Note: the PDK is modified. The flow below ran on ASAP7 with modified .lib files, in which the cells' delays, pin capacitances and power were randomly rescaled. The results are therefore not those of the original ASAP7. The other PDK files (.lef, .gds, wire RC) are unchanged.

`src/rtl/axi4lite_seq.sv`:
```
// Script-driven AXI4-Lite master: replays WRITE/POLL/DELAY/END entries from a ROM.
// Entry issue costs FETCH+EXEC (2 cycles); VALIDs hold until their handshake.
module axi4lite_seq #(
    parameter int    N         = 16,
    parameter int    ADDRW     = 8,
    parameter int    DATAW     = 32,
    parameter int    POLL_MAX  = 1024,
    parameter string INIT_FILE = "axi4lite_seq.mem"
) (
    input  logic                   clk_i,
    input  logic                   rst_i,
    input  logic                   start_i,
    output logic                   busy_o,
    output logic                   done_o,
    output logic                   err_o,
    output logic [1:0]             err_code_o,
    output logic [$clog2(N)-1:0]   err_idx_o,
    output logic [ADDRW-1:0]       s_axi_awaddr_o,
    output logic                   s_axi_awvalid_o,
    input  logic                   s_axi_awready_i,
    output logic [DATAW-1:0]       s_axi_wdata_o,
    output logic [DATAW/8-1:0]     s_axi_wstrb_o,
    output logic                   s_axi_wvalid_o,
    input  logic                   s_axi_wready_i,
    input  logic [1:0]             s_axi_bresp_i,
    input  logic                   s_axi_bvalid_i,
    output logic                   s_axi_bready_o,
    output logic [ADDRW-1:0]       s_axi_araddr_o,
    output logic                   s_axi_arvalid_o,
    input  logic                   s_axi_arready_i,
    input  logic [DATAW-1:0]       s_axi_rdata_i,
    input  logic [1:0]             s_axi_rresp_i,
    input  logic                   s_axi_rvalid_i,
    output logic                   s_axi_rready_o
);
    localparam int IW = $clog2(N);
    localparam int EW = 2 + ADDRW + 2 * DATAW;
    localparam int CW = $clog2(POLL_MAX + 1);

    localparam logic [1:0] OP_WRITE = 2'd0;
    localparam logic [1:0] OP_POLL  = 2'd1;
    localparam logic [1:0] OP_DELAY = 2'd2;

    localparam logic [1:0] ERR_NONE = 2'd0;
    localparam logic [1:0] ERR_BRESP = 2'd1;
    localparam logic [1:0] ERR_RRESP = 2'd2;
    localparam logic [1:0] ERR_POLL = 2'd3;

    typedef enum logic [3:0] {
        S_IDLE, S_FETCH, S_EXEC, S_WR, S_BRSP, S_RD, S_RRSP, S_DELAY, S_DONE, S_ERR
    } state_t;

    logic [EW-1:0] rom [N];

    state_t           state_q;
    logic [IW-1:0]    idx_q, idx_d, err_idx_q;
    logic [EW-1:0]    rom_q;
    logic [DATAW-1:0] ent_data_q, ent_mask_q, wdata_q;
    logic [ADDRW-1:0] awaddr_q, araddr_q;
    logic [CW-1:0]    attempt_q;
    logic [15:0]      dly_q;
    logic [1:0]       err_code_q;
    logic             done_q, err_q;
    logic             awvalid_q, wvalid_q, bready_q, arvalid_q, rready_q;

    logic [1:0]       ent_op;
    logic [ADDRW-1:0] ent_addr;
    logic [DATAW-1:0] ent_data, ent_mask;
    logic             last_entry, poll_match, poll_retry, aw_done, w_done;
    state_t           adv_state;

    always_ff @(posedge clk_i) rom_q <= rom[idx_q];

    assign {ent_op, ent_addr, ent_data, ent_mask} = rom_q;

    assign idx_d      = idx_q + IW'(1);
    // Finishing the last slot without an END behaves as if END followed.
    assign last_entry = (idx_q == IW'(N - 1));
    assign adv_state  = last_entry ? S_DONE : S_FETCH;
    assign poll_match = ((s_axi_rdata_i & ent_mask_q) == (ent_data_q & ent_mask_q));
    // attempt_q counts retries already issued, so POLL_MAX bounds the total reads.
    assign poll_retry = (int'(attempt_q) + 1) < POLL_MAX;
    assign aw_done    = !awvalid_q || s_axi_awready_i;
    assign w_done     = !wvalid_q || s_axi_wready_i;

    always_ff @(posedge clk_i) begin
        if (rst_i) begin
            state_q    <= S_IDLE;
            idx_q      <= '0;
            err_idx_q  <= '0;
            err_code_q <= ERR_NONE;
            done_q     <= 1'b0;
            err_q      <= 1'b0;
            awvalid_q  <= 1'b0;
            wvalid_q   <= 1'b0;
            bready_q   <= 1'b0;
            arvalid_q  <= 1'b0;
            rready_q   <= 1'b0;
            awaddr_q   <= '0;
            araddr_q   <= '0;
            wdata_q    <= '0;
            ent_data_q <= '0;
            ent_mask_q <= '0;
            attempt_q  <= '0;
            dly_q      <= '0;
        end else begin
            case (state_q)
                S_IDLE, S_DONE, S_ERR: begin
                    if (start_i) begin
                        state_q    <= S_FETCH;
                        idx_q      <= '0;
                        done_q     <= 1'b0;
                        err_q      <= 1'b0;
                        err_code_q <= ERR_NONE;
                        err_idx_q  <= '0;
                    end
                end
                S_FETCH: state_q <= S_EXEC;
                S_EXEC: begin
                    ent_data_q <= ent_data;
                    ent_mask_q <= ent_mask;
                    attempt_q  <= '0;
                    case (ent_op)
                        OP_WRITE: begin
                            awaddr_q  <= ent_addr;
                            wdata_q   <= ent_data;
                            awvalid_q <= 1'b1;
                            wvalid_q  <= 1'b1;
                            state_q   <= S_WR;
                        end
                        OP_POLL: begin
                            araddr_q  <= ent_addr;
                            arvalid_q <= 1'b1;
                            state_q   <= S_RD;
                        end
                        OP_DELAY: begin
                            dly_q   <= ent_data[15:0];
                            state_q <= S_DELAY;
                        end
                        default: begin
                            done_q  <= 1'b1;
                            state_q <= S_DONE;
                        end
                    endcase
                end
                S_WR: begin
                    if (s_axi_awready_i) awvalid_q <= 1'b0;
                    if (s_axi_wready_i) wvalid_q <= 1'b0;
                    if (aw_done && w_done) begin
                        bready_q <= 1'b1;
                        state_q  <= S_BRSP;
                    end
                end
                S_BRSP: begin
                    if (s_axi_bvalid_i) begin
                        bready_q <= 1'b0;
                        if (s_axi_bresp_i != 2'b00) begin
                            err_q      <= 1'b1;
                            err_code_q <= ERR_BRESP;
                            err_idx_q  <= idx_q;
                            state_q    <= S_ERR;
                        end else begin
                            idx_q   <= idx_d;
                            done_q  <= last_entry;
                            state_q <= adv_state;
                        end
                    end
                end
                S_RD: begin
                    if (s_axi_arready_i) begin
                        arvalid_q <= 1'b0;
                        rready_q  <= 1'b1;
                        state_q   <= S_RRSP;
                    end
                end
                S_RRSP: begin
                    if (s_axi_rvalid_i) begin
                        rready_q <= 1'b0;
                        if (s_axi_rresp_i != 2'b00) begin
                            err_q      <= 1'b1;
                            err_code_q <= ERR_RRESP;
                            err_idx_q  <= idx_q;
                            state_q    <= S_ERR;
                        end else if (poll_match) begin
                            idx_q   <= idx_d;
                            done_q  <= last_entry;
                            state_q <= adv_state;
                        end else if (poll_retry) begin
                            attempt_q <= attempt_q + CW'(1);
                            arvalid_q <= 1'b1;
                            state_q   <= S_RD;
                        end else begin
                            err_q      <= 1'b1;
                            err_code_q <= ERR_POLL;
                            err_idx_q  <= idx_q;
                            state_q    <= S_ERR;
                        end
                    end
                end
                S_DELAY: begin
                    // Exit on 1 rather than 0 so a load of D spends exactly D cycles here.
                    if (dly_q <= 16'd1) begin
                        idx_q   <= idx_d;
                        done_q  <= last_entry;
                        state_q <= adv_state;
                    end else begin
                        dly_q <= dly_q - 16'd1;
                    end
                end
                default: state_q <= S_IDLE;
            endcase
        end
    end

    assign busy_o          = !(state_q inside {S_IDLE, S_DONE, S_ERR});
    assign done_o          = done_q;
    assign err_o           = err_q;
    assign err_code_o      = err_code_q;
    assign err_idx_o       = err_idx_q;
    assign s_axi_awaddr_o  = awaddr_q;
    assign s_axi_awvalid_o = awvalid_q;
    assign s_axi_wdata_o   = wdata_q;
    assign s_axi_wstrb_o   = '1;
    assign s_axi_wvalid_o  = wvalid_q;
    assign s_axi_bready_o  = bready_q;
    assign s_axi_araddr_o  = araddr_q;
    assign s_axi_arvalid_o = arvalid_q;
    assign s_axi_rready_o  = rready_q;

endmodule

```
`config.mk`:
```
export PLATFORM = asap7
export DESIGN_NAME = axi4lite_seq
export DESIGN_NICKNAME = d
export VERILOG_FILES = /design/src/rtl/axi4lite_seq.sv
export SDC_FILE = /design/constraint.sdc
export NUM_CORES = 1
export LEC_CHECK = 0
export BC_NLDM_LIB_FILES = /design/modified/asap7sc7p5t_AO_RVT_FF_nldm_211120.lib /design/modified/asap7sc7p5t_INVBUF_RVT_FF_nldm_220122.lib /design/modified/asap7sc7p5t_OA_RVT_FF_nldm_211120.lib /design/modified/asap7sc7p5t_SIMPLE_RVT_FF_nldm_211120.lib /design/modified/asap7sc7p5t_SEQ_RVT_FF_nldm_220123.lib
export CAP_MARGIN = 5
export CORE_MARGIN = 1.2
export CORE_UTILIZATION = 50
export CORNER = BC
export CTS_CLUSTER_DIAMETER = 5
export DETAILED_ROUTE_END_ITERATION = 16
export DONT_BUFFER_PORTS = 1
export GPL_TIMING_DRIVEN = 1
export PLACE_DENSITY_LB_ADDON = 0.3
export SLEW_MARGIN = 20
export SYNTH_ARGS = -nofsm -noshare
export SYNTH_HDL_FRONTEND = slang
export SYNTH_SLANG_ARGS = --single-unit
```
`constraint.sdc`:
```
# times in ps, capacitances in fF
create_clock -name clk_i -period 220 [get_ports clk_i]
set_input_delay 22 -clock clk_i [delete_from_list [all_inputs] [get_ports clk_i]]
set_output_delay 22 -clock clk_i [all_outputs]
set_load 10 [all_outputs]
```
`asap7_excerpts/config.mk`:
```
# Excerpt of asap7/config.mk
# The design's config.mk overrides what is set with ?=.
export DONT_USE_CELLS          = *x1p*_ASAP7* *xp*_ASAP7*
export DONT_USE_CELLS          += SDF* ICG*
export IO_PLACER_H             ?= M4
export IO_PLACER_V             ?= M5
export PLACE_DENSITY ?= 0.60
export MIN_ROUTING_LAYER       ?= M2
export MIN_CLK_ROUTING_LAYER   ?= M4
export MAX_ROUTING_LAYER       ?= M7
```
`asap7_excerpts/tech.lef`:
```
# Excerpt of asap7/lef/asap7_tech_1x_201209.lef
LAYER M1
  TYPE ROUTING ;
  DIRECTION VERTICAL ;
  PITCH 0.036 ;
  WIDTH 0.018 ;
END M1
LAYER M2
  TYPE ROUTING ;
  DIRECTION HORIZONTAL ;
  WIDTH 0.018 ;
  PITCH 0.045 0.036 ;
END M2
LAYER M3
  TYPE ROUTING ;
  DIRECTION VERTICAL ;
  PITCH 0.036 ;
  WIDTH 0.018 ;
END M3
LAYER M4
  TYPE ROUTING ;
  DIRECTION HORIZONTAL ;
  PITCH 0.048 ;
  WIDTH 0.024 ;
END M4
LAYER M5
  TYPE ROUTING ;
  DIRECTION VERTICAL ;
  PITCH 0.048 ;
  WIDTH 0.024 ;
END M5
LAYER M6
  TYPE ROUTING ;
  DIRECTION HORIZONTAL ;
  PITCH 0.064 ;
  WIDTH 0.032 ;
END M6
LAYER M7
  TYPE ROUTING ;
  DIRECTION VERTICAL ;
  PITCH 0.064 ;
  WIDTH 0.032 ;
  TYPE ROUTING ;
  DIRECTION VERTICAL ;
END M7
# Excerpt of asap7/lef/asap7sc7p5t_28_R_1x_220121a.lef
SITE asap7sc7p5t
  CLASS CORE ;
  SIZE 0.054 BY 0.270 ;
END asap7sc7p5t
```
`asap7_excerpts/setRC.tcl`:
```
# Excerpt of asap7/setRC.tcl
# kohm/um and fF/um, for estimates until the routed wires are extracted.
set_layer_rc -layer M2 -resistance 4.62311E-02 -capacitance 1.84542E-01
set_layer_rc -layer M3 -resistance 3.63251E-02 -capacitance 1.53955E-01
set_layer_rc -layer M4 -resistance 2.03083E-02 -capacitance 1.89434E-01
set_layer_rc -layer M5 -resistance 1.93005E-02 -capacitance 1.71593E-01
set_layer_rc -layer M6 -resistance 1.18619E-02 -capacitance 1.76146E-01
set_layer_rc -layer M7 -resistance 1.25311E-02 -capacitance 1.47030E-01
set_wire_rc -signal -resistance 3.23151E-02 -capacitance 1.73323E-01
set_wire_rc -clock -resistance 5.13971E-02 -capacitance 1.44549E-01
```
`asap7_excerpts/modified/cells.lib`:
```
/* modified .lib: these are not the original PDK's values */
/* An excerpt, not the whole library; the values are the modified ones that the flow read. It holds,
   for a selection of cell families, the type with the most total area after synthesis of the first
   run. It also covers part of the worst setup path after layout of the first run. Some of that
   path's arcs have their delay table, with only the index points near the path's slews and loads.
   Where several tables fit an arc's edges, the slowest sets its delay; tables that set no delay on
   this path are left out. The other tables are samples, cut to their first index points. Units and
   nominal conditions, the same in each file, are given once. Other cells, attributes and tables are
   omitted. */
/* /design/modified/asap7sc7p5t_AO_RVT_FF_nldm_211120.lib (modified) */
library (asap7sc7p5t_AO_RVT_FF_nldm_211120) {
  delay_model : table_lookup;
  capacitive_load_unit (1,ff);
  leakage_power_unit : "1pW";
  time_unit : "1ps";
  voltage_unit : "1V";
  nom_voltage : 0.77;
  lu_table_template (delay_template_7x7_x1) {
    variable_1 : input_net_transition;
    variable_2 : total_output_net_capacitance;
  }
  power_lut_template (power_template_7x7_x1) {
    variable_1 : input_transition_time;
    variable_2 : total_output_net_capacitance;
  }
  cell (AO32x2_ASAP7_75t_R) {
    area : 0.13122;
    pin (Y) {
      direction : output;
      function : "(A1 * A2 * A3) + (B1 * B2)";
      max_capacitance : 92.16;
      timing () {
        related_pin : "A2";
        timing_sense : positive_unate;
        timing_type : combinational;
        when : "(A1 * A3 * !B1 * !B2)";
        cell_rise (delay_template_7x7_x1) {
          index_1 ("5, 10");
          index_2 ("1.44, 2.88");
          values ( \
            "17.233, 19.6231", \
            "18.1144, 20.5054" \
          );
        }
      }
    }
    pin (A1) {
      direction : input;
      capacitance : 0.64621;
      rise_capacitance : 0.640911;
      fall_capacitance : 0.64621;
    }
    pin (A2) {
      direction : input;
      capacitance : 0.539976;
      rise_capacitance : 0.539976;
      fall_capacitance : 0.536499;
    }
    pin (A3) {
      direction : input;
      capacitance : 0.594797;
      rise_capacitance : 0.594797;
      fall_capacitance : 0.590634;
    }
    pin (B1) {
      direction : input;
      capacitance : 0.560463;
      rise_capacitance : 0.560463;
      fall_capacitance : 0.560281;
    }
    pin (B2) {
      direction : input;
      capacitance : 0.510176;
      rise_capacitance : 0.510176;
      fall_capacitance : 0.504687;
    }
  }
  cell (AOI21x1_ASAP7_75t_R) {
    area : 0.11664;
    leakage_power () {
      value : 63.0182;
    }
    pin (Y) {
      direction : output;
      function : "(!A1 * !B) + (!A2 * !B)";
      max_capacitance : 23.04;
      internal_power () {
        related_pin : "B";
        when : "(!A1 * !A2)";
        rise_power (power_template_7x7_x1) {
          index_1 ("5, 10, 20");
          index_2 ("0.36, 0.72");
          values ( \
            "0.188384, 0.191158", \
            "0.185214, 0.186752", \
            "0.187676, 0.188226" \
          );
        }
      }
    }
    pin (A1) {
      direction : input;
      capacitance : 1.42576;
      rise_capacitance : 1.40677;
      fall_capacitance : 1.42576;
    }
    pin (A2) {
      direction : input;
      capacitance : 1.25324;
      rise_capacitance : 1.25217;
      fall_capacitance : 1.25324;
    }
    pin (B) {
      direction : input;
      capacitance : 1.42786;
      rise_capacitance : 1.42786;
      fall_capacitance : 1.425;
    }
  }
}
/* /design/modified/asap7sc7p5t_INVBUF_RVT_FF_nldm_220122.lib (modified) */
library (asap7sc7p5t_INVBUF_RVT_FF_nldm_211120) {
  lu_table_template (delay_template_7x7_x1) {
    variable_1 : input_net_transition;
    variable_2 : total_output_net_capacitance;
  }
  power_lut_template (power_template_7x7_x1) {
    variable_1 : input_transition_time;
    variable_2 : total_output_net_capacitance;
  }
  cell (BUFx2_ASAP7_75t_R) {
    area : 0.0729;
    leakage_power () {
      value : 49.5778;
    }
    pin (Y) {
      direction : output;
      function : "A";
      max_capacitance : 92.16;
      timing () {
        related_pin : "A";
        timing_sense : positive_unate;
        timing_type : combinational;
        cell_rise (delay_template_7x7_x1) {
          index_1 ("5, 10, 20");
          index_2 ("1.44, 2.88, 5.76");
          values ( \
            "7.44314, 8.78456, 11.1632", \
            "8.3375, 9.6755, 12.0556", \
            "9.92247, 11.2521, 13.6262" \
          );
        }
      }
      internal_power () {
        related_pin : "A";
        rise_power (power_template_7x7_x1) {
          index_1 ("5, 10, 20");
          index_2 ("1.44, 2.88");
          values ( \
            "0.13969, 0.146065", \
            "0.135509, 0.14106", \
            "0.131959, 0.135837" \
          );
        }
      }
    }
    pin (A) {
      direction : input;
      capacitance : 0.461634;
      rise_capacitance : 0.461634;
      fall_capacitance : 0.461365;
    }
  }
  cell (INVx1_ASAP7_75t_R) {
    area : 0.04374;
    leakage_power () {
      value : 12.3942;
    }
    pin (Y) {
      direction : output;
      function : "!A";
      max_capacitance : 46.08;
      timing () {
        related_pin : "A";
        timing_sense : negative_unate;
        timing_type : combinational;
        cell_rise (delay_template_7x7_x1) {
          index_1 ("5, 10, 20");
          index_2 ("0.72, 1.44, 2.88");
          values ( \
            "5.40546, 7.46082, 11.4855", \
            "6.94372, 9.21103, 13.2176", \
            "9.12066, 12.1323, 16.878" \
          );
        }
      }
    }
    pin (A) {
      direction : input;
      capacitance : 0.834134;
      rise_capacitance : 0.834087;
      fall_capacitance : 0.834134;
    }
  }
}
/* /design/modified/asap7sc7p5t_OA_RVT_FF_nldm_211120.lib (modified) */
library (asap7sc7p5t_OA_RVT_FF_nldm_211120) {
  lu_table_template (delay_template_7x7_x1) {
    variable_1 : input_net_transition;
    variable_2 : total_output_net_capacitance;
  }
  cell (OA21x2_ASAP7_75t_R) {
    area : 0.10206;
    leakage_power () {
      value : 59.1965;
    }
    pin (Y) {
      direction : output;
      function : "(A1 * B) + (A2 * B)";
      max_capacitance : 92.16;
      timing () {
        related_pin : "A1";
        timing_sense : positive_unate;
        timing_type : combinational;
        cell_rise (delay_template_7x7_x1) {
          index_1 ("5, 10");
          index_2 ("1.44, 2.88, 5.76");
          values ( \
            "10.4149, 12.1, 14.9864", \
            "11.388, 13.0735, 15.9577" \
          );
        }
      }
    }
    pin (A1) {
      direction : input;
      capacitance : 0.568888;
      rise_capacitance : 0.56131;
      fall_capacitance : 0.568888;
    }
    pin (A2) {
      direction : input;
      capacitance : 0.596611;
      rise_capacitance : 0.596611;
      fall_capacitance : 0.596547;
    }
    pin (B) {
      direction : input;
      capacitance : 0.585415;
      rise_capacitance : 0.585415;
      fall_capacitance : 0.578912;
    }
  }
}
/* /design/modified/asap7sc7p5t_SIMPLE_RVT_FF_nldm_211120.lib (modified) */
library (asap7sc7p5t_SIMPLE_RVT_FF_nldm_250407) {
  lu_table_template (delay_template_7x7) {
    variable_1 : input_net_transition;
    variable_2 : total_output_net_capacitance;
  }
  cell (AND2x2_ASAP7_75t_R) {
    area : 0.08748;
    cell_leakage_power : 43.867;
    leakage_power () {
      value : 43.867;
    }
    pin (Y) {
      direction : output;
      function : "(A * B)";
      max_capacitance : 92.16;
    }
    pin (A) {
      direction : input;
      capacitance : 0.480698;
      rise_capacitance : 0.480698;
      fall_capacitance : 0.471101;
    }
    pin (B) {
      direction : input;
      capacitance : 0.490459;
      rise_capacitance : 0.489718;
      fall_capacitance : 0.490459;
    }
  }
  cell (AND3x4_ASAP7_75t_R) {
    area : 0.20412;
    pin (Y) {
      direction : output;
      function : "(A * B * C)";
      max_capacitance : 184.32;
      timing () {
        related_pin : "B";
        timing_sense : positive_unate;
        timing_type : combinational;
        cell_rise (delay_template_7x7) {
          index_1 ("20, 40");
          index_2 ("2.88, 5.76");
          values ( \
            "23.2728, 26.1852", \
            "26.4911, 29.4626" \
          );
        }
      }
    }
    pin (A) {
      direction : input;
      capacitance : 0.922471;
      rise_capacitance : 0.920745;
      fall_capacitance : 0.922471;
    }
    pin (B) {
      direction : input;
      capacitance : 0.884603;
      rise_capacitance : 0.884603;
      fall_capacitance : 0.857165;
    }
    pin (C) {
      direction : input;
      capacitance : 0.914762;
      rise_capacitance : 0.914762;
      fall_capacitance : 0.88638;
    }
  }
  cell (AND4x2_ASAP7_75t_R) {
    area : 0.11664;
    pin (Y) {
      direction : output;
      function : "(A * B * C * D)";
      max_capacitance : 92.16;
      timing () {
        related_pin : "A";
        timing_sense : positive_unate;
        timing_type : combinational;
        cell_rise (delay_template_7x7) {
          index_1 ("20, 40");
          index_2 ("2.88, 5.76");
          values ( \
            "30.6122, 35.8754", \
            "35.4554, 40.7596" \
          );
        }
      }
      timing () {
        related_pin : "B";
        timing_sense : positive_unate;
        timing_type : combinational;
        cell_rise (delay_template_7x7) {
          index_1 ("20, 40");
          index_2 ("1.44, 2.88, 5.76");
          values ( \
            "27.7601, 30.9935, 36.2596", \
            "31.4719, 34.7661, 40.0898" \
          );
        }
      }
    }
    pin (A) {
      direction : input;
      capacitance : 0.558321;
      rise_capacitance : 0.557403;
      fall_capacitance : 0.558321;
    }
    pin (B) {
      direction : input;
      capacitance : 0.521596;
      rise_capacitance : 0.521596;
      fall_capacitance : 0.512309;
    }
    pin (C) {
      direction : input;
      capacitance : 0.519662;
      rise_capacitance : 0.519662;
      fall_capacitance : 0.510074;
    }
    pin (D) {
      direction : input;
      capacitance : 0.534733;
      rise_capacitance : 0.534733;
      fall_capacitance : 0.52434;
    }
  }
  cell (NAND2x1_ASAP7_75t_R) {
    area : 0.08748;
    cell_leakage_power : 27.0184;
    leakage_power () {
      value : 27.0184;
    }
    pin (Y) {
      direction : output;
      function : "(!A) + (!B)";
      max_capacitance : 46.08;
      timing () {
        related_pin : "A";
        timing_sense : negative_unate;
        timing_type : combinational;
        cell_rise (delay_template_7x7) {
          index_1 ("5, 10, 20");
          index_2 ("0.72, 1.44, 2.88");
          values ( \
            "7.44474, 9.36691, 13.1033", \
            "9.01822, 10.9519, 14.7137", \
            "11.8025, 14.1033, 18.0134" \
          );
        }
      }
    }
    pin (A) {
      direction : input;
      capacitance : 1.30557;
      rise_capacitance : 1.30557;
      fall_capacitance : 1.26483;
    }
    pin (B) {
      direction : input;
      capacitance : 1.30747;
      rise_capacitance : 1.30552;
      fall_capacitance : 1.30747;
    }
  }
  cell (NOR2x1_ASAP7_75t_R) {
    area : 0.08748;
    cell_leakage_power : 21.1015;
    leakage_power () {
      value : 21.1015;
    }
    pin (Y) {
      direction : output;
      function : "(!A * !B)";
      max_capacitance : 46.08;
      timing () {
        related_pin : "A";
        timing_sense : negative_unate;
        timing_type : combinational;
        cell_rise (delay_template_7x7) {
          index_1 ("5, 10");
          index_2 ("0.72, 1.44");
          values ( \
            "6.6585, 8.51233", \
            "7.85451, 9.76751" \
          );
        }
      }
    }
    pin (A) {
      direction : input;
      capacitance : 1.18749;
      rise_capacitance : 1.1475;
      fall_capacitance : 1.18749;
    }
    pin (B) {
      direction : input;
      capacitance : 1.20357;
      rise_capacitance : 1.20357;
      fall_capacitance : 1.20143;
    }
  }
  cell (OR2x2_ASAP7_75t_R) {
    area : 0.08748;
    pin (Y) {
      direction : output;
      function : "(A) + (B)";
      max_capacitance : 92.16;
      timing () {
        related_pin : "B";
        timing_sense : positive_unate;
        timing_type : combinational;
        cell_rise (delay_template_7x7) {
          index_1 ("20, 40");
          index_2 ("5.76, 11.52");
          values ( \
            "23.0944, 30.4932", \
            "26.8886, 34.356" \
          );
        }
      }
    }
    pin (A) {
      direction : input;
      capacitance : 0.516707;
      rise_capacitance : 0.50536;
      fall_capacitance : 0.516707;
    }
    pin (B) {
      direction : input;
      capacitance : 0.514838;
      rise_capacitance : 0.514838;
      fall_capacitance : 0.514324;
    }
  }
  cell (OR4x1_ASAP7_75t_R) {
    area : 0.10206;
    cell_leakage_power : 52.5834;
    leakage_power () {
      value : 52.5834;
    }
    pin (Y) {
      direction : output;
      function : "(A) + (B) + (C) + (D)";
      max_capacitance : 46.08;
    }
    pin (A) {
      direction : input;
      capacitance : 0.591237;
      rise_capacitance : 0.591237;
      fall_capacitance : 0.589842;
    }
    pin (B) {
      direction : input;
      capacitance : 0.552281;
      rise_capacitance : 0.54193;
      fall_capacitance : 0.552281;
    }
    pin (C) {
      direction : input;
      capacitance : 0.551101;
      rise_capacitance : 0.539699;
      fall_capacitance : 0.551101;
    }
    pin (D) {
      direction : input;
      capacitance : 0.567399;
      rise_capacitance : 0.555003;
      fall_capacitance : 0.567399;
    }
  }
  cell (TIEHIx1_ASAP7_75t_R) {
    area : 0.04374;
    cell_leakage_power : 0.544853;
    leakage_power () {
      value : 0.544853;
    }
    pin (H) {
      direction : output;
      function : "1";
    }
  }
  cell (XNOR2x2_ASAP7_75t_R) {
    area : 0.16038;
    cell_leakage_power : 69.4643;
    leakage_power () {
      value : 69.4643;
    }
    pin (Y) {
      direction : output;
      function : "(A * B) + (!A * !B)";
      max_capacitance : 92.16;
      timing () {
        related_pin : "A";
        timing_sense : non_unate;
        timing_type : combinational;
        cell_rise (delay_template_7x7) {
          index_1 ("5, 10");
          index_2 ("1.44, 2.88, 5.76");
          values ( \
            "20.9427, 23.2327, 27.3442", \
            "22.1096, 24.4051, 28.5125" \
          );
        }
      }
    }
    pin (A) {
      direction : input;
      capacitance : 0.952371;
      rise_capacitance : 0.94673;
      fall_capacitance : 0.952371;
    }
    pin (B) {
      direction : input;
      capacitance : 0.892619;
      rise_capacitance : 0.892619;
      fall_capacitance : 0.808031;
    }
  }
}
/* /design/modified/asap7sc7p5t_SEQ_RVT_FF_nldm_220123.lib (modified) */
library (asap7sc7p5t_SEQ_RVT_FF_nldm_220123) {
  lu_table_template (delay_template_7x7) {
    variable_1 : input_net_transition;
    variable_2 : total_output_net_capacitance;
  }
  power_lut_template (passive_power_template_7x1) {
    variable_1 : input_transition_time;
  }
  cell (DFFHQNx1_ASAP7_75t_R) {
    area : 0.2916;
    leakage_power () {
      value : 102.475;
    }
    pin (QN) {
      direction : output;
      function : "IQN";
      max_capacitance : 46.08;
      timing () {
        related_pin : "CLK";
        timing_sense : non_unate;
        timing_type : rising_edge;
        cell_rise (delay_template_7x7) {
          index_1 ("10, 20, 40");
          index_2 ("2.88, 5.76");
          values ( \
            "38.7835, 46.8242", \
            "41.0702, 49.0941", \
            "44.335, 52.358" \
          );
        }
      }
    }
    pin (CLK) {
      direction : input;
      capacitance : 0.428048;
      rise_capacitance : 0.424308;
      fall_capacitance : 0.428048;
      internal_power () {
        when : "(!D * !QN)";
        fall_power (passive_power_template_7x1) {
          index_1 ("5, 10, 20");
          values ( \
            "0.554753, 0.550275, 0.54629" \
          );
        }
      }
    }
    pin (D) {
      direction : input;
      capacitance : 0.509507;
      rise_capacitance : 0.509507;
      fall_capacitance : 0.50779;
    }
    ff (IQN,IQNN) {
      clocked_on : "CLK";
      next_state : "!D";
    }
  }
}
```
# results with the modified .lib
Yosys cells after proc, flatten, opt, wreduce, memory -nomap -nowiden

Index checks and enable logic that the tools add are counted.

Register bits after elaboration: 234
Input bits: 44

Add/sub/neg operators: 4
$lt $le $gt $ge: 2
Eq/ne operators: 34
Mux-type cells: 78
Bitwise operators: 2
Reductions and logical operators: 35

Operator list:

| operator              | number |
|---|---|
| $mux 4                | 24 |
| $and 32x32->32        | 2 |
| $mux 11               | 4 |
| $ne 2x2->1 const B    | 19 |
| $eq 32x32->1          | 1 |
| $mux 16               | 2 |
| $pmux 16 s2           | 1 |
| $pmux 4 s8            | 1 |
| $mux 1                | 27 |
| $pmux 4 s3            | 2 |
| $pmux 11 s2           | 1 |
| $eq 4x3->1 const B    | 4 |
| $le 16x1->1 const B   | 1 |
| $pmux 4 s4            | 1 |
| $sub 16x1->16 const B | 1 |
| $reduce_and 3->1      | 5 |
| $mux 2                | 7 |
| $reduce_and 7->1      | 2 |
| $reduce_bool 2->1     | 7 |
| $add 11x1->12 const B | 1 |
| $eq 4x4->1 const B    | 3 |
| $lt 12x11->1 const B  | 1 |
| $add 11x1->11 const B | 1 |
| $reduce_and 9->1      | 1 |
| 23 further kinds      | 36 |

Depth between registers and ports, before layout

Gate-level depths: netlist of the first run.

Depth in word-level cells: 7
Depth in mapped cells: 8
Gate-level depth less buffers: 6

Least setup slack after synthesis of the first run

OpenSTA, ideal clock, no wires.

Kind: register to register
Start point: register state_q[0]
End point: register idx_q[1]
Setup time: 6.8 ps
Arrival time: 172.9 ps
Data required time: 213.2 ps
Setup slack: 40.3 ps
Stages on the path, launching flop included: 8
Path buffers: 1
Path through: DFFHQNx1 BUFx6f INVx3 AOI21x1 INVx1 AO32x1 OR4x1 AO32x2

Longest elaborated chain between the ends: 4
Elaborated cells on any way between the ends: 17
Those cells by class: eq/ne: 12; mux: 1; reduce/logical: 4

RTL lines:

| element                                                   | line | text |
|---|---|---|
| start, declared                                           | 55   | `state_t state_q;` |
| start signal, assigned                                    | 165  | `state_q <= adv_state;` |
| start signal, assigned                                    | 187  | `state_q <= adv_state;` |
| start signal, assigned                                    | 205  | `state_q <= adv_state;` |
| $eq 4x4->1 or $logic_not 4->1 (tied branches)             | 107  | `case (state_q)` |
| $reduce_or 3->1                                           | 107  |  |
| $reduce_bool 4->1 (no line) or $ne 2x2->1 (tied branches) | -    |  |
| $reduce_and 8->1 (no line)                                | -    |  |
| end signal, assigned                                      | 163  | `idx_q <= idx_d;` |
| end signal, assigned                                      | 185  | `idx_q <= idx_d;` |
| end signal, assigned                                      | 203  | `idx_q <= idx_d;` |
| end, declared                                             | 56   | `logic [IW-1:0] idx_q, idx_d, err_idx_q;` |

Several ways; a longest one is shown, not always the timed one.
A chain may end at the register's enable or synchronous reset.

Worst setup path after layout of the first run

Start point: register dly_q[4]
End point: register idx_q[1]

Longest elaborated chain between the ends: 3

RTL lines:

| element                    | line | text |
|---|---|---|
| start, declared            | 61   | `logic [15:0] dly_q;` |
| start signal, assigned     | 137  | `dly_q <= ent_data[15:0];` |
| start signal, assigned     | 207  | `dly_q <= dly_q - 16'd1;` |
| $le 16x1->1                | 202  | `if (dly_q <= 16'd1) begin` |
| $ne 2x2->1 (no line)       | -    |  |
| $reduce_and 8->1 (no line) | -    |  |

Every way passes these cells.

The excerpt's cells in the synthesized netlist of the first run

Cells by type:

| cell                          | number | area of all instances (um^2) |
|---|---|---|
| DFFHQNx1                      | 37     | 10.789 |
| BUFx2                         | 60     | 4.374 |
| AOI21x1                       | 13     | 1.516 |
| AND2x2                        | 14     | 1.225 |
| INVx1                         | 26     | 1.137 |
| OA21x2                        | 11     | 1.123 |
| NOR2x1                        | 11     | 0.962 |
| AND4x2                        | 7      | 0.816 |
| OR4x1                         | 8      | 0.816 |
| XNOR2x2                       | 5      | 0.802 |
| NAND2x1                       | 9      | 0.787 |
| OR2x2                         | 4      | 0.350 |
| AND3x4                        | 1      | 0.204 |
| AO32x2                        | 1      | 0.131 |
| TIEHIx1                       | 1      | 0.044 |
| types not in the excerpt (31) | 93     | 10.862 |
| all cells                     | 301    | 35.940 |

Cell delays on the worst setup path of the routed design of the first run

Loads are pin plus wire capacitance. Wire resistance can move a delay away from a plain table lookup.

Kind: register to register
Launch clock arrival: 20.6 ps

Arc by arc:

| cell     | timing arc | transitions  | wire delay to the input (ps) | input slew (ps) | load capacitance (fF) | arc delay (ps) | arrival at the output (ps) |
|---|---|---|---|---|---|---|---|
| DFFHQNx1 | CLK to QN  | rise to rise | 0.0                          | 14.3            | 3.88                  | 42.5           | 63.0 |
| AND4x2   | A to Y     | rise to rise | 0.1                          | 28.4            | 4.87                  | 36.1           | 99.2 |
| AND4x2   | B to Y     | rise to rise | 0.4                          | 23.2            | 4.41                  | 34.1           | 133.7 |
| OR2x2    | B to Y     | rise to rise | 0.6                          | 22.0            | 7.72                  | 25.6           | 159.9 |
| AND3x4   | B to Y     | rise to rise | 0.3                          | 25.9            | 1.93                  | 23.2           | 183.5 |
| AO32x2   | A2 to Y    | rise to rise | 0.2                          | 8.9             | 0.85                  | 16.9           | 200.6 |

Arrival time: 200.7 ps
Data required time: 235.2 ps
Setup slack: 34.5 ps

# results with the modified .lib
==> impl_results.rst, run 1 <==
.. list-table::
   :header-rows: 1

   * - Metric
     - Value
   * - Sort of element at the start of the critical path
     - flop
   * - Count of nets left with antenna violations after detail routing
     - 0
   * - Routed length per placed instance
     - between 1.5 and 2 um
   * - Clk Tree Root Cell
     - BUFx2_ASAP7_75t_R
   * - Total Neg Setup Slack
     - 0 ps
   * - Hold bufs inserted after CTS
     - 1
   * - Clock sink count
     - 37
   * - Count of non-filler cells in the finished layout
     - 358
   * - Register-to-register setup slack
     - around 34 ps
   * - Final Wtd Congestion
     - about 0.56
   * - Top-area cell type share of the netlist area
     - 30.0%
   * - Area added between synthesis and finish
     - 0.770%
   * - Number of H-tree levels
     - 2
   * - Number of max-slew violations in the final report
     - 0
   * - Achievable clock frequency
     - ~5400 MHz
   * - Drc violations
     - 0
   * - Placement Rows
     - 30
   * - Y dimension of the die
     - 10.9 um
   * - Fillcell total
     - between 300 and 400
   * - Total routing resource utilization after global routing
     - 6.29%
   * - Number of library cell types mapped by synthesis
     - 46
   * - Number of warning messages in the yosys log
     - 2
   * - Critical R2R Capture
     - idx_q[1]$_SDFFE_PP0P_
   * - Via count of the routed design
     - about 2400
   * - Number of flip-flops and latches in the synthesized netlist
     - 37
   * - Full die area
     - 118 um2
   * - Path type of the worst min-delay path
     - input port to flop
   * - Measured slew at the worst slew-check pin
     - between 70 and 80 ps
   * - Clock edge transition at the registers on the reported setup and hold paths
     - between 10 and 15 ps
   * - Time the final worst path needs with I/O delays and setup
     - 186 ps
   * - M2 Routed Length
     - 250 um
   * - Final design instance area without fill
     - around 36 um2
   * - Count of TritonRoute iterations in the first routing pass
     - 2
   * - Max-cap violations
     - 0
   * - Detailed-route vias per instance
     - between 6 and 7
   * - Per-instance average area after synthesis
     - between 0.1 and 0.15 um2
   * - Via count of the first global-routing pass
     - 2191
   * - Total M3 wirelength after detailed routing
     - roughly 260 um
   * - Cell accounting for the most synthesized area
     - DFFHQNx1_ASAP7_75t_R
   * - Worst Setup End Kind
     - flop
   * - Setup-violating endpoint count in the final report
     - 0
   * - Cells after synthesis
     - between 300 and 400
   * - Length in cells of the worst reg-to-reg path
     - 5
   * - Nets@finish
     - ~340
   * - Final wirelength
     - 631 um
   * - PD cells
     - roughly 24000 nW/um2
   * - Floorplan die width
     - ~11 um
   * - Share of cells above drive strength 1
     - a little over a quarter
   * - Outcome
     - finished, final reports clean
   * - Detailed placer's ending HPWL
     - slightly below 500 um
   * - Min-Delay Endpoint
     - s_axi_arvalid_o$_SDFFE_PP0P_
   * - Critical hold path startpoint
     - rst_i
   * - DR WL M4
     - between 60 and 70 um
   * - Largest vdd supply drop
     - 0.00614 V
   * - Setup skew after layout
     - ~2.5 ps
   * - Tcrit/Tclk final
     - a little over four fifths
   * - Cell area after synthesis
     - between 30 and 40 um2
   * - Starting DRC count in detailed routing
     - 77
   * - Total global routing overflow
     - 0
   * - Post-Place Cell Area
     - 35.2 um2
   * - Largest cells by area after synthesis
     - DFFHQNx1_ASAP7_75t_R (30%), BUFx2_ASAP7_75t_R (12%), AOI21x1_ASAP7_75t_R (4.2%), AND2x2_ASAP7_75t_R (3.4%), AND3x1_ASAP7_75t_R (3.2%)
   * - Number of placed cells counting well taps
     - around 350
   * - Final hold violations
     - 0
   * - Leakage
     - roughly 13 nW
   * - FFs w/ async S/R, synth
     - 0%
   * - Clock Latency Late Sink
     - around 21 ps
   * - Pin count of the biggest net entering global routing
     - 15
   * - Part of the Yosys area used for sequential elements
     - 30.0%
   * - CP Max Fanout
     - 8
   * - Setup repair bufs after CTS
     - 0
   * - Required @ worst endpoint
     - ~240 ps
   * - Global-route wire length before repair
     - approximately 1000 um
   * - Clock tree from TritonCTS
     - done
   * - CTS buffer count
     - 5
   * - Initial core utilization
     - between 50 and 60%
   * - Diodes inserted
     - 0
   * - Endpoint arrival time on the critical path
     - 201 ps
   * - Slew margin rel.
     - 76.5%
   * - # port buffers
     - 0
   * - Critical R2R Launch
     - dly_q[4]$_SDFFE_PP0P_
   * - Max Root-Sink Buffers
     - 2
   * - Most used DFF post-synth
     - DFFHQNx1_ASAP7_75t_R
   * - CP Class
     - flop to flop
   * - Setup repair after global routing missed its margin
     - no
   * - Number of instances resized during post-cts repair
     - 0
   * - Hold depth
     - 2
   * - Number of ports placed on the die boundary
     - 110
   * - Core footprint
     - about 68 um2
[synth_stat cells, types with 3 or more instances]
library cell	count
AND2x2_ASAP7_75t_R	14
AND3x1_ASAP7_75t_R	13
AND4x1_ASAP7_75t_R	6
AND4x2_ASAP7_75t_R	7
AO21x1_ASAP7_75t_R	12
AO32x1_ASAP7_75t_R	3
AOI211x1_ASAP7_75t_R	5
AOI21x1_ASAP7_75t_R	13
BUFx2_ASAP7_75t_R	60
BUFx3_ASAP7_75t_R	5
DFFHQNx1_ASAP7_75t_R	37
INVx1_ASAP7_75t_R	26
NAND2x1_ASAP7_75t_R	9
NOR2x1_ASAP7_75t_R	11
OA211x2_ASAP7_75t_R	5
OA21x2_ASAP7_75t_R	11
OR2x2_ASAP7_75t_R	4
OR3x1_ASAP7_75t_R	8
OR4x1_ASAP7_75t_R	8
OR5x1_ASAP7_75t_R	3
XNOR2x1_ASAP7_75t_R	3
XNOR2x2_ASAP7_75t_R	5
[report_power, final]
| part | internal [mW] | switching (mW) |
|---|---|---|
| registers | 0.228 | 0.0293 |
| logic | 0.128 | 0.351 |
| clock network | 0.0646 | 0.0780 |
[cells in the final DEF (no fill, tap or decap), types with 2 or more instances in the layout]
cell,instances
AND2x2_ASAP7_75t_R,14
XNOR2x2_ASAP7_75t_R,5
OR5x1_ASAP7_75t_R,3
AO32x1_ASAP7_75t_R,3
AO22x1_ASAP7_75t_R,2
NOR2x2_ASAP7_75t_R,2
XNOR2x1_ASAP7_75t_R,3
BUFx3_ASAP7_75t_R,7
DFFHQNx1_ASAP7_75t_R,37
NAND2x1_ASAP7_75t_R,9
OR3x1_ASAP7_75t_R,8
OA211x2_ASAP7_75t_R,5
TIEHIx1_ASAP7_75t_R,4
AOI22x1_ASAP7_75t_R,2
NOR2x1_ASAP7_75t_R,11
AOI211x1_ASAP7_75t_R,5
AND3x1_ASAP7_75t_R,13
BUFx2_ASAP7_75t_R,6
AND4x2_ASAP7_75t_R,7
NAND3x1_ASAP7_75t_R,2
INVx3_ASAP7_75t_R,2
AND4x1_ASAP7_75t_R,6
AND5x1_ASAP7_75t_R,2
AOI21x1_ASAP7_75t_R,13
AO21x1_ASAP7_75t_R,12
OR4x1_ASAP7_75t_R,8
AO21x2_ASAP7_75t_R,2
TIELOx1_ASAP7_75t_R,48
OR4x2_ASAP7_75t_R,2
OR2x2_ASAP7_75t_R,4
INVx1_ASAP7_75t_R,26
OA21x2_ASAP7_75t_R,11
[sequential cells by signal (all words and copies together) (netlist names)]
signal and flops:
idx_q 4, err_code_o 2, err_o 1, s_axi_bready_o 1
s_axi_wvalid_o 1, dly_q 16, err_idx_o 4, s_axi_awvalid_o 1
done_o 1, s_axi_arvalid_o 1, state_q 4, s_axi_rready_o 1
[final cells by class]
type                       instances  area, um2  share of cell area (%)
clock buffer                       7      0.919                    2.54
tap                               60       1.75                    4.83
sequential                        37       10.8                    29.8
multi-input combinational        165       18.5                    51.0
inverter                          28       1.28                    3.54
timing repair buffer               8      0.685                    1.89
tie                               52       2.27                    6.28
clock inverter                     1     0.0583                   0.161
[stage by stage]
step                      utilization, %  hold WS (ps)  setup WS, ps  power [mW]
after global placement              51.5          19.6          31.6       0.735
final                               53.1          5.49          34.5       0.879
after floorplan                        -          29.8          40.3       0.726
after detailed placement            51.5          19.3          30.3       0.735
after CTS                           53.1          5.19          33.6       0.879
after global routing                53.1          5.23          28.4       0.909
[layer usage]
metal  global-route usage [%]  share of wire, %
M7                          0                 0
M6                          0                 0
M5                       3.13               7.9
M4                       2.79                11
M3                       10.3                41
M2                       14.8                40
[worst max-delay path by stage]
stage	startpoint	to	slack (ps)	depth (start not counted)
after floorplan	state_q[0]$_SDFFE_PP0P_	idx_q[1]$_SDFFE_PP0P_	40	7
after global placement	dly_q[4]$_SDFFE_PP0P_	idx_q[1]$_SDFFE_PP0P_	32	5
after detailed placement	dly_q[4]$_SDFFE_PP0P_	idx_q[1]$_SDFFE_PP0P_	30	5
after CTS	dly_q[4]$_SDFFE_PP0P_	idx_q[1]$_SDFFE_PP0P_	34	5
after global routing	dly_q[4]$_SDFFE_PP0P_	idx_q[1]$_SDFFE_PP0P_	28	5
final	dly_q[4]$_SDFFE_PP0P_	idx_q[1]$_SDFFE_PP0P_	34	5
[worst max-delay path: stages, from the launching register on]
cell and delay, ps:
DFFHQNx1_ASAP7_75t_R 42, AND4x2_ASAP7_75t_R 36, AND4x2_ASAP7_75t_R 34, OR2x2_ASAP7_75t_R 26
AND3x4_ASAP7_75t_R 23, AO32x2_ASAP7_75t_R 17
[cells by family after synthesis]
family	count (synthesis)	synth area share (%)
AOI/OAI and AO/OA	63	21.3
other	2	0.243
xor gates and xnor gates	8	3.69
buffers and inverters	97	18.4
and+or+nand+nor	94	26.4
DFF	37	30.0
Power figures use the tool's default switching activity.
==> inputs of run 2 (changes only) <==
--- a/config.mk
+++ b/config.mk
@@ -5,6 +5,7 @@
 export SDC_FILE = /design/constraint.sdc
 export NUM_CORES = 1
 export LEC_CHECK = 0
+export ABC_AREA = 1
 export BC_NLDM_LIB_FILES = /design/modified/asap7sc7p5t_AO_RVT_FF_nldm_211120.lib /design/modified/asap7sc7p5t_INVBUF_RVT_FF_nldm_220122.lib /design/modified/asap7sc7p5t_OA_RVT_FF_nldm_211120.lib /design/modified/asap7sc7p5t_SIMPLE_RVT_FF_nldm_211120.lib /design/modified/asap7sc7p5t_SEQ_RVT_FF_nldm_220123.lib
 export CAP_MARGIN = 5
 export CORE_MARGIN = 1.2
==> constraint.sdc (replaced) <==
# times in ps, capacitances in fF
create_clock -name clk_i -period 173 [get_ports clk_i]
set_input_delay 17.3 -clock clk_i [delete_from_list [all_inputs] [get_ports clk_i]]
set_output_delay 17.3 -clock clk_i [all_outputs]
set_load 10 [all_outputs]
# results with the modified .lib
==> run 2 against run 1 <==
Compared with the run above: first-iteration DRC count down 70%; highest routed layer unchanged; sequential cell count unchanged; setup slack worse by 28 ps; non-clock buffer count up 27; global-route usage down 0.22 points; total power up 72%; utilization up 0.74 points; critical path type unchanged; synthesized cell count up 14%; die area up 12%; area after synthesis up 15%.
==> impl_results.rst, run 2 <==
.. list-table::
   :header-rows: 1

   * - Metric
     - Value
   * - Drc violations
     - 0 (unchanged)
   * - Sort of element at the start of the critical path
     - flop
   * - Biggest register
     - dly_q
   * - Routed length per placed instance
     - 1.48 um (-16%)
   * - Gate power share
     - 67.9% (+13 points)
   * - Required @ worst endpoint
     - 187 ps (-48 ps)
   * - Floorplan die width
     - 11.5 um (+5.6%)
   * - Number of H-tree levels
     - 2 (unchanged)
   * - Global-route wire length before repair
     - 1070 um (+7.3%)
   * - Top-area cell type share of the netlist area
     - 26.1% (-3.9 points)
   * - Clk Tree Root Cell
     - BUFx2_ASAP7_75t_R
   * - Largest vdd supply drop
     - 0.00777 V (+27%)
   * - Clock sink count
     - 37 (unchanged)
   * - Share of cells above drive strength 1
     - 33.4% (+6.9 points)
   * - Detailed-route vias per instance
     - 5.73 (-15%)
   * - Number of ports placed on the die boundary
     - 110 (unchanged)
   * - Number of warning messages in the yosys log
     - 2 (unchanged)
   * - Number of library cell types mapped by synthesis
     - 38 (-17%)
   * - Part of the Yosys area used for sequential elements
     - 26.1% (-3.9 points)
   * - Relative contribution of sequential cells to total power
     - 21.4% (-7.8 points)
   * - Cell accounting for the most synthesized area
     - DFFHQNx1_ASAP7_75t_R
   * - Leakage
     - 15.0 nW (+19%)
   * - Final design instance area without fill
     - 43.2 um2 (+19%)
   * - Final hold slack
     - 1.78 ps (-3.71 ps)
   * - Area added between synthesis and finish
     - 4.70%
   * - WP buf/inv
     - 2 (+2)
   * - Number of placed cells counting well taps
     - 415 (+19%)
   * - Count of TritonRoute iterations in the first routing pass
     - 4 (+2)
   * - Full die area
     - 132 um2 (+12%)
   * - Cells after synthesis
     - 343 (+14%)
   * - Total routing resource utilization after global routing
     - 6.07% (-0.22 points)
   * - Initial core utilization
     - 51.4% (-1.3 points)
   * - Largest cells by area after synthesis
     - DFFHQNx1_ASAP7_75t_R (26%), BUFx2_ASAP7_75t_R (9.9%), NOR2x2_ASAP7_75t_R (6.0%), NOR2x1_ASAP7_75t_R (5.9%), OAI21x1_ASAP7_75t_R (5.6%)
   * - Clock Latency Late Sink
     - 21 ps (about the same)
   * - Number of flip-flops and latches in the synthesized netlist
     - 37 (unchanged)
   * - Diodes inserted
     - 0 (unchanged)
   * - Time the final worst path needs with I/O delays and setup
     - 167 ps (-18.7 ps)
   * - Outcome
     - finished, final reports clean
   * - Post-Place Cell Area
     - 41.8 um2 (+19%)
   * - Library cell contributing the largest single delay on the critical path
     - DFFHQNx1_ASAP7_75t_R
   * - Total global routing overflow
     - 0 (unchanged)
   * - Count of nets left with antenna violations after detail routing
     - 0 (unchanged)
   * - Final Wtd Congestion
     - 0.522 (-6.8%)
   * - CTS buffer count
     - 5 (unchanged)
   * - Core footprint
     - 80.4 um2 (+18%)
   * - Number of max-slew violations in the final report
     - 0 (unchanged)
   * - CP Class
     - flop to flop
   * - Max-cap violations
     - 0 (unchanged)
   * - Overall Power
     - 1.51 mW (+72%)
   * - Cell class contributing the biggest share of worst-path delay
     - simple AND/OR/NAND/NOR gates
   * - Achievable clock frequency
     - 6000 MHz (+11%)
   * - # port buffers
     - 0 (unchanged)
   * - Setup skew after layout
     - 2.10 ps (-0.416 ps)
   * - Max Root-Sink Buffers
     - 2 (unchanged)
   * - Final wirelength
     - 640 um (+1.4%)
   * - FFs w/ async S/R, synth
     - 0% (unchanged)
   * - Y dimension of the die
     - 11.5 um (+5.6%)
   * - Largest register FFs
     - 16 (unchanged)
   * - Detailed placer's ending HPWL
     - 533 um (+10%)
   * - Cell chain of the critical path
     - INVx6 -> NAND2x2 -> NAND3x1 -> OAI21x1 -> NOR2x1 -> BUFx6f -> NAND2x2 -> OAI21x1 -> NOR2x2
   * - Pin count of the biggest net entering global routing
     - 19 (+4)
   * - CP max stage delay
     - 46 ps (+4 ps)
   * - Count of non-filler cells in the finished layout
     - 431 (+20%)
   * - Placement Rows
     - 33 (+10%)
   * - Commonest cells after routing, fill and taps aside
     - TIELOx1_ASAP7_75t_R (48), DFFHQNx1_ASAP7_75t_R (36), INVx1_ASAP7_75t_R (33)
   * - Nets@finish
     - 408 (+20%)
   * - Final hold violations
     - 0 (unchanged)
   * - Tcrit/Tclk final
     - 96.4% (+12 points)
   * - Clock edge transition at the registers on the reported setup and hold paths
     - 14 ps (about the same)
   * - Leading cell type in the layout, fill and taps excluded
     - TIELOx1_ASAP7_75t_R
   * - Power share of the clock group
     - 10.7% (-5.5 points)
   * - Setup-violating endpoint count in the final report
     - 0 (unchanged)
   * - Endpoint arrival time on the critical path
     - 181 ps (-20 ps)
   * - Via count of the first global-routing pass
     - 2475 (+13%)
   * - Internal power component
     - 0.609 mW (+45%)
   * - Worst Setup End Kind
     - flop
   * - Clock tree from TritonCTS
     - done
   * - Count leader, synth
     - BUFx2_ASAP7_75t_R
   * - Path type of the worst min-delay path
     - input port to flop
   * - Measured slew at the worst slew-check pin
     - 85.1 ps (+9.87 ps)
   * - Setup repair after global routing missed its margin
     - no
   * - PD cells
     - 35000 nW/um2 (+44%)
   * - Switching power share of the total
     - 59.8% (+7.6 points)
   * - Via count of the routed design
     - 2471 (+2.7%)
   * - Slew margin rel.
     - 73.4% (-3.1 points)
   * - Starting DRC count in detailed routing
     - 23 (-70%)
   * - Total Neg Setup Slack
     - 0 ps (unchanged)
   * - Most numerous cell types in the synthesized netlist
     - BUFx2_ASAP7_75t_R (56), DFFHQNx1_ASAP7_75t_R (37), INVx1_ASAP7_75t_R (33)
   * - Reported net switching power
     - 0.904 mW (+97%)
   * - Fillcell total
     - 450 (+21%)
   * - Most used DFF post-synth
     - DFFHQNx1_ASAP7_75t_R
   * - CP Max Fanout
     - 18 (+10)
   * - Per-instance average area after synthesis
     - 0.120 um2 (+0.85%)
   * - Cell area after synthesis
     - 41.3 um2 (+15%)
## run 2: power groups by stage
stage | Clock [mW] | Combinational [mW] | Sequential (mW)
after floorplan | 0 | 0.993 | 0.325
after global placement | 0 | 1.01 | 0.332
after detailed placement | 0 | 1.01 | 0.333
after CTS | 0.165 | 1.02 | 0.324
after global routing | 0.173 | 1.07 | 0.326
final | 0.162 | 1.03 | 0.324
## run 2: cell type report
type	count	area [um2]	area share, %
Tap cell	66	1.92	4.45
Sequential cell	37	10.8	25.0
Tie cell	52	2.27	5.26
Clock buffer	8	0.831	1.92
Inverter	41	2.14	4.96
Multi-Input combinational cell	192	22.1	51.1
Timing Repair Buffer	35	3.18	7.35
## run 2: kinds of logic after synthesis
kind of cell / count (synthesis) / synth area share (%)
compound gates: 84 / 22.4
xor+xnor: 1 / 0.388
buf+inv: 112 / 20.2
flops: 37 / 26.1
other cells: 2 / 0.212
simple gates: 107 / 30.7
## run 2: worst paths after layout
check / startpoint / to / slack (ps) / cells after the start
max: state_q[0]$_SDFFE_PP0P_ / idx_q[2]$_SDFFE_PP0P_ / 6 / 9
min: s_axi_rvalid_i / s_axi_rready_o$_SDFFE_PP0P_ / 2 / 2
max reg2reg: state_q[0]$_SDFFE_PP0P_ / idx_q[2]$_SDFFE_PP0P_ / 6 / 9
min reg2reg: state_q[2]$_SDFFE_PP0P_ / state_q[2]$_SDFFE_PP0P_ / 36 / 2
## run 2: per-stage QoR
step	utilization [%]	setup WS, ps
final	53.8	6.21
after global routing	53.8	0.525
after detailed placement	52.0	-1.55
after CTS	53.4	2.24
after floorplan	-	3.45
after global placement	52.0	0.196
## run 2: timing repair
action,4_1_cts,5_1_grt
resized for setup,0,1
hold endpoints to repair,19,0
hold buffers,4,0
setup buffers,0,4
setup endpoints to repair,0,6
## run 2: layer usage
| metal | up-vias | global-route usage, % | wire (um) |
|---|---|---|---|
| M7 | - | 0 | 0 |
| M6 | 0 | 0 | 0 |
| M5 | 0 | 2.19 | 42 |
| M4 | 59 | 2.51 | 46 |
| M3 | 112 | 12.7 | 316 |
| M2 | 1283 | 12.1 | 234 |
| M1 | 1017 | - | - |
==> inputs of run 3 (changes only) <==
--- a/config.mk
+++ b/config.mk
@@ -5,7 +5,6 @@
 export SDC_FILE = /design/constraint.sdc
 export NUM_CORES = 1
 export LEC_CHECK = 0
-export ABC_AREA = 1
 export BC_NLDM_LIB_FILES = /design/modified/asap7sc7p5t_AO_RVT_FF_nldm_211120.lib /design/modified/asap7sc7p5t_INVBUF_RVT_FF_nldm_220122.lib /design/modified/asap7sc7p5t_OA_RVT_FF_nldm_211120.lib /design/modified/asap7sc7p5t_SIMPLE_RVT_FF_nldm_211120.lib /design/modified/asap7sc7p5t_SEQ_RVT_FF_nldm_220123.lib
 export CAP_MARGIN = 5
 export CORE_MARGIN = 1.2
==> constraint.sdc (replaced) <==
# times in ps, capacitances in fF
create_clock -name clk_i -period 190 [get_ports clk_i]
set_input_delay 19 -clock clk_i [delete_from_list [all_inputs] [get_ports clk_i]]
set_output_delay 19 -clock clk_i [all_outputs]
set_load 10 [all_outputs]
# results with the modified .lib
==> run 3 against run 2 <==
Compared with the run above: wire length is 1.3% lower; fmax is 4.3% lower; utilization is 0.56 points higher; critical endpoint is now dly_q[7]$_SDFFE_PP0P_; highest routed layer unchanged.
==> impl_results.rst, run 3 (same netlist as run 1, synthesis figures left out) <==
.. list-table::
   :header-rows: 1

   * - Metric
     - Value
   * - Gate power share
     - 56.4% (-12 points)
   * - Via count of the routed design
     - 2457 (-0.57%)
   * - Critical R2R Capture
     - dly_q[7]$_SDFFE_PP0P_
   * - Relative contribution of sequential cells to total power
     - 28.2% (+6.8 points)
   * - Number of max-slew violations in the final report
     - 0 (unchanged)
   * - Placement Rows
     - 30 (-9.1%)
   * - Biggest register
     - dly_q
   * - Initial core utilization
     - 52.7% (+1.3 points)
   * - Worst Setup End Kind
     - flop
   * - Y dimension of the die
     - 10.9 um (-5.3%)
   * - CP Class
     - flop to flop
   * - Clock edge transition at the registers on the reported setup and hold paths
     - 16 ps (+2 ps)
   * - Area added between synthesis and finish
     - 3.24%
   * - Diodes inserted
     - 0 (unchanged)
   * - # port buffers
     - 0 (unchanged)
   * - Detailed placer's ending HPWL
     - 495 um (-7.3%)
   * - Nets@finish
     - 352 (-14%)
   * - Floorplan die width
     - 10.9 um (-5.3%)
   * - Critical Path Sink
     - dly_q[7]$_SDFFE_PP0P_
   * - Fillcell total
     - 379 (-16%)
   * - Setup-violating endpoint count in the final report
     - 0 (unchanged)
   * - Time the final worst path needs with I/O delays and setup
     - 174 ps (+7.43 ps)
   * - Number of ports placed on the die boundary
     - 110 (unchanged)
   * - Setup repair after global routing missed its margin
     - no
   * - Full die area
     - 118 um2 (-10%)
   * - Via count of the first global-routing pass
     - 2310 (-6.7%)
   * - Drc violations
     - 0 (unchanged)
   * - Share of cells above drive strength 1
     - 29.1% (-4.3 points)
   * - Length in cells of the worst reg-to-reg path
     - 5 (-4)
   * - Final core area utilization
     - 54.4% (+0.56 points)
   * - Count of TritonRoute iterations in the first routing pass
     - 2 (-2)
   * - Pin count of the biggest net entering global routing
     - 15 (-4)
   * - Largest vdd supply drop
     - 0.00611 V (-21%)
   * - Total Neg Setup Slack
     - 0 ps (unchanged)
   * - Required @ worst endpoint
     - 204 ps (+17 ps)
   * - CP Max Fanout
     - 10 (-8)
   * - Hold depth
     - 2 (unchanged)
   * - Leakage
     - 13.4 nW (-10%)
   * - Setup repair bufs after CTS
     - 0 (unchanged)
   * - PD cells
     - 27400 nW/um2 (-22%)
   * - Number of H-tree levels
     - 2 (unchanged)
   * - Hold bufs inserted after CTS
     - 1 (-3)
   * - Tcrit/Tclk final
     - 91.7% (-4.7 points)
   * - Achievable clock frequency
     - 5740 MHz (-4.3%)
   * - Internal power component
     - 0.489 mW (-20%)
   * - Max-cap violations
     - 0 (unchanged)
   * - Endpoint arrival time on the critical path
     - 188 ps (+8 ps)
   * - Sort of element at the start of the critical path
     - flop
   * - Detailed-route vias per instance
     - 6.66 (+16%)
   * - Reported net switching power
     - 0.527 mW (-42%)
   * - Setup skew after layout
     - 2.91 ps (+0.808 ps)
   * - Final Wtd Congestion
     - 0.567 (+8.5%)
   * - Final wirelength
     - 632 um (-1.3%)
   * - Clock Latency Late Sink
     - 22 ps (about the same)
   * - Clock tree from TritonCTS
     - done
   * - Register-to-register setup slack
     - 16 ps (+10 ps)
   * - Commonest cells after routing, fill and taps aside
     - TIELOx1_ASAP7_75t_R (48), DFFHQNx1_ASAP7_75t_R (37), INVx1_ASAP7_75t_R (26)
   * - Leading cell type in the layout, fill and taps excluded
     - TIELOx1_ASAP7_75t_R
   * - Routed length per placed instance
     - 1.71 um (+15%)
   * - Total routing resource utilization after global routing
     - 6.47% (+0.40 points)
   * - CTS buffer count
     - 5 (unchanged)
   * - Clk Tree Root Cell
     - BUFx2_ASAP7_75t_R
   * - Clock sink count
     - 37 (unchanged)
   * - Start point of the critical path
     - dly_q[3]$_SDFFE_PP0P_
   * - Max Root-Sink Buffers
     - 2 (unchanged)
   * - Switching power share of the total
     - 51.9% (-7.9 points)
   * - Core footprint
     - 68.2 um2 (-15%)
   * - Count of nets left with antenna violations after detail routing
     - 0 (unchanged)
   * - Largest register FFs
     - 16 (unchanged)
   * - Path type of the worst min-delay path
     - input port to flop
   * - Number of instances resized during post-cts repair
     - 0 (unchanged)
   * - Critical R2R Launch
     - dly_q[3]$_SDFFE_PP0P_
   * - Measured slew at the worst slew-check pin
     - 74.4 ps (-10.7 ps)
   * - Outcome
     - finished, final reports clean
   * - Power share of the clock group
     - 15.5% (+4.8 points)
   * - Total global routing overflow
     - 0 (unchanged)
   * - Final hold violations
     - 0 (unchanged)
   * - Starting DRC count in detailed routing
     - 66 (+190%)
   * - Slew margin rel.
     - 76.7% (+3.3 points)
   * - Global-route wire length before repair
     - 1030 um (-4.0%)
-- run 3: changes by cell type in the layout (fill, tap and decap cells not counted), moves of 10 or more --
cell                 previous run  this run
BUFx3_ASAP7_75t_R              28        18
NAND2x2_ASAP7_75t_R            13         0
NAND3x1_ASAP7_75t_R            14         2
NOR2x1_ASAP7_75t_R             28        11
NOR2x2_ASAP7_75t_R             17         2
OA21x2_ASAP7_75t_R             22        11
OAI21x1_ASAP7_75t_R            20         0
-- run 3: per-stage QoR --
step / cell area [um2] / hold WS [ps] / setup slack, ps / power [mW] / instances
floorplan: 38.1 / 26.8 / 10.3 / 0.841 / 351
global placement: 36.1 / 16.6 / 13.0 / 0.859 / 360
detailed placement: 36.1 / 16.5 / 12.2 / 0.859 / 360
CTS: 37.1 / 3.31 / 15.3 / 1.02 / 369
global route: 37.1 / 3.41 / 10.4 / 1.05 / 369
finish: 37.1 / 2.58 / 15.8 / 1.02 / 369
-- run 3: how the worst min path moves through the flow --
stage	startpoint	slack, ps	end
after detailed placement	rst_i	17	dly_q[1]$_SDFFE_PP0P_
after global placement	rst_i	17	dly_q[1]$_SDFFE_PP0P_
after global routing	s_axi_awready_i	3	s_axi_awvalid_o$_SDFFE_PP0P_
after CTS	rst_i	3	s_axi_arvalid_o$_SDFFE_PP0P_
final	s_axi_awready_i	3	s_axi_awvalid_o$_SDFFE_PP0P_
after floorplan	s_axi_wready_i	27	s_axi_wvalid_o$_SDFFE_PP0P_
-- run 3: layout make-up --
cell class | instances | area, um2 | area share (%)
multi-input cells | 165 | 18.5 | 49.7
repair buffers | 19 | 1.65 | 4.44
clock buffers | 8 | 0.904 | 2.44
well taps | 60 | 1.75 | 4.72
inverters | 28 | 1.28 | 3.46
tie cells | 52 | 2.27 | 6.13
flip-flops and latches | 37 | 10.8 | 29.1
-- run 3: worst max-delay path, cell delays in order, from the launching register on --
cell and delay [ps]:
DFFHQNx1_ASAP7_75t_R 36, AND3x1_ASAP7_75t_R 22, AND5x2_ASAP7_75t_R 40, AND5x1_ASAP7_75t_R 36, XNOR2x1_ASAP7_75t_R 17, AND2x2_ASAP7_75t_R 15
-- run 3: power by group through the flow --
stage	logic (mW)	registers, mW	clock network, mW
after detailed placement	0.565	0.294	0
after CTS	0.571	0.287	0.158
after global placement	0.566	0.293	0
after floorplan	0.555	0.286	0
after global routing	0.594	0.288	0.167
final	0.573	0.286	0.157
-- run 3: routing by layer --
metal  routed length [um]  part of all wire [%]  vias up  track usage [%]
M7                      0                     0        -                0
M4                     76                    12       54             2.63
M2                    246                    39     1275             14.8
M1                      -                     -      944                -
M5                     48                   7.6        0             3.41
M6                      0                     0        0                0
M3                    261                    41      184             11.0
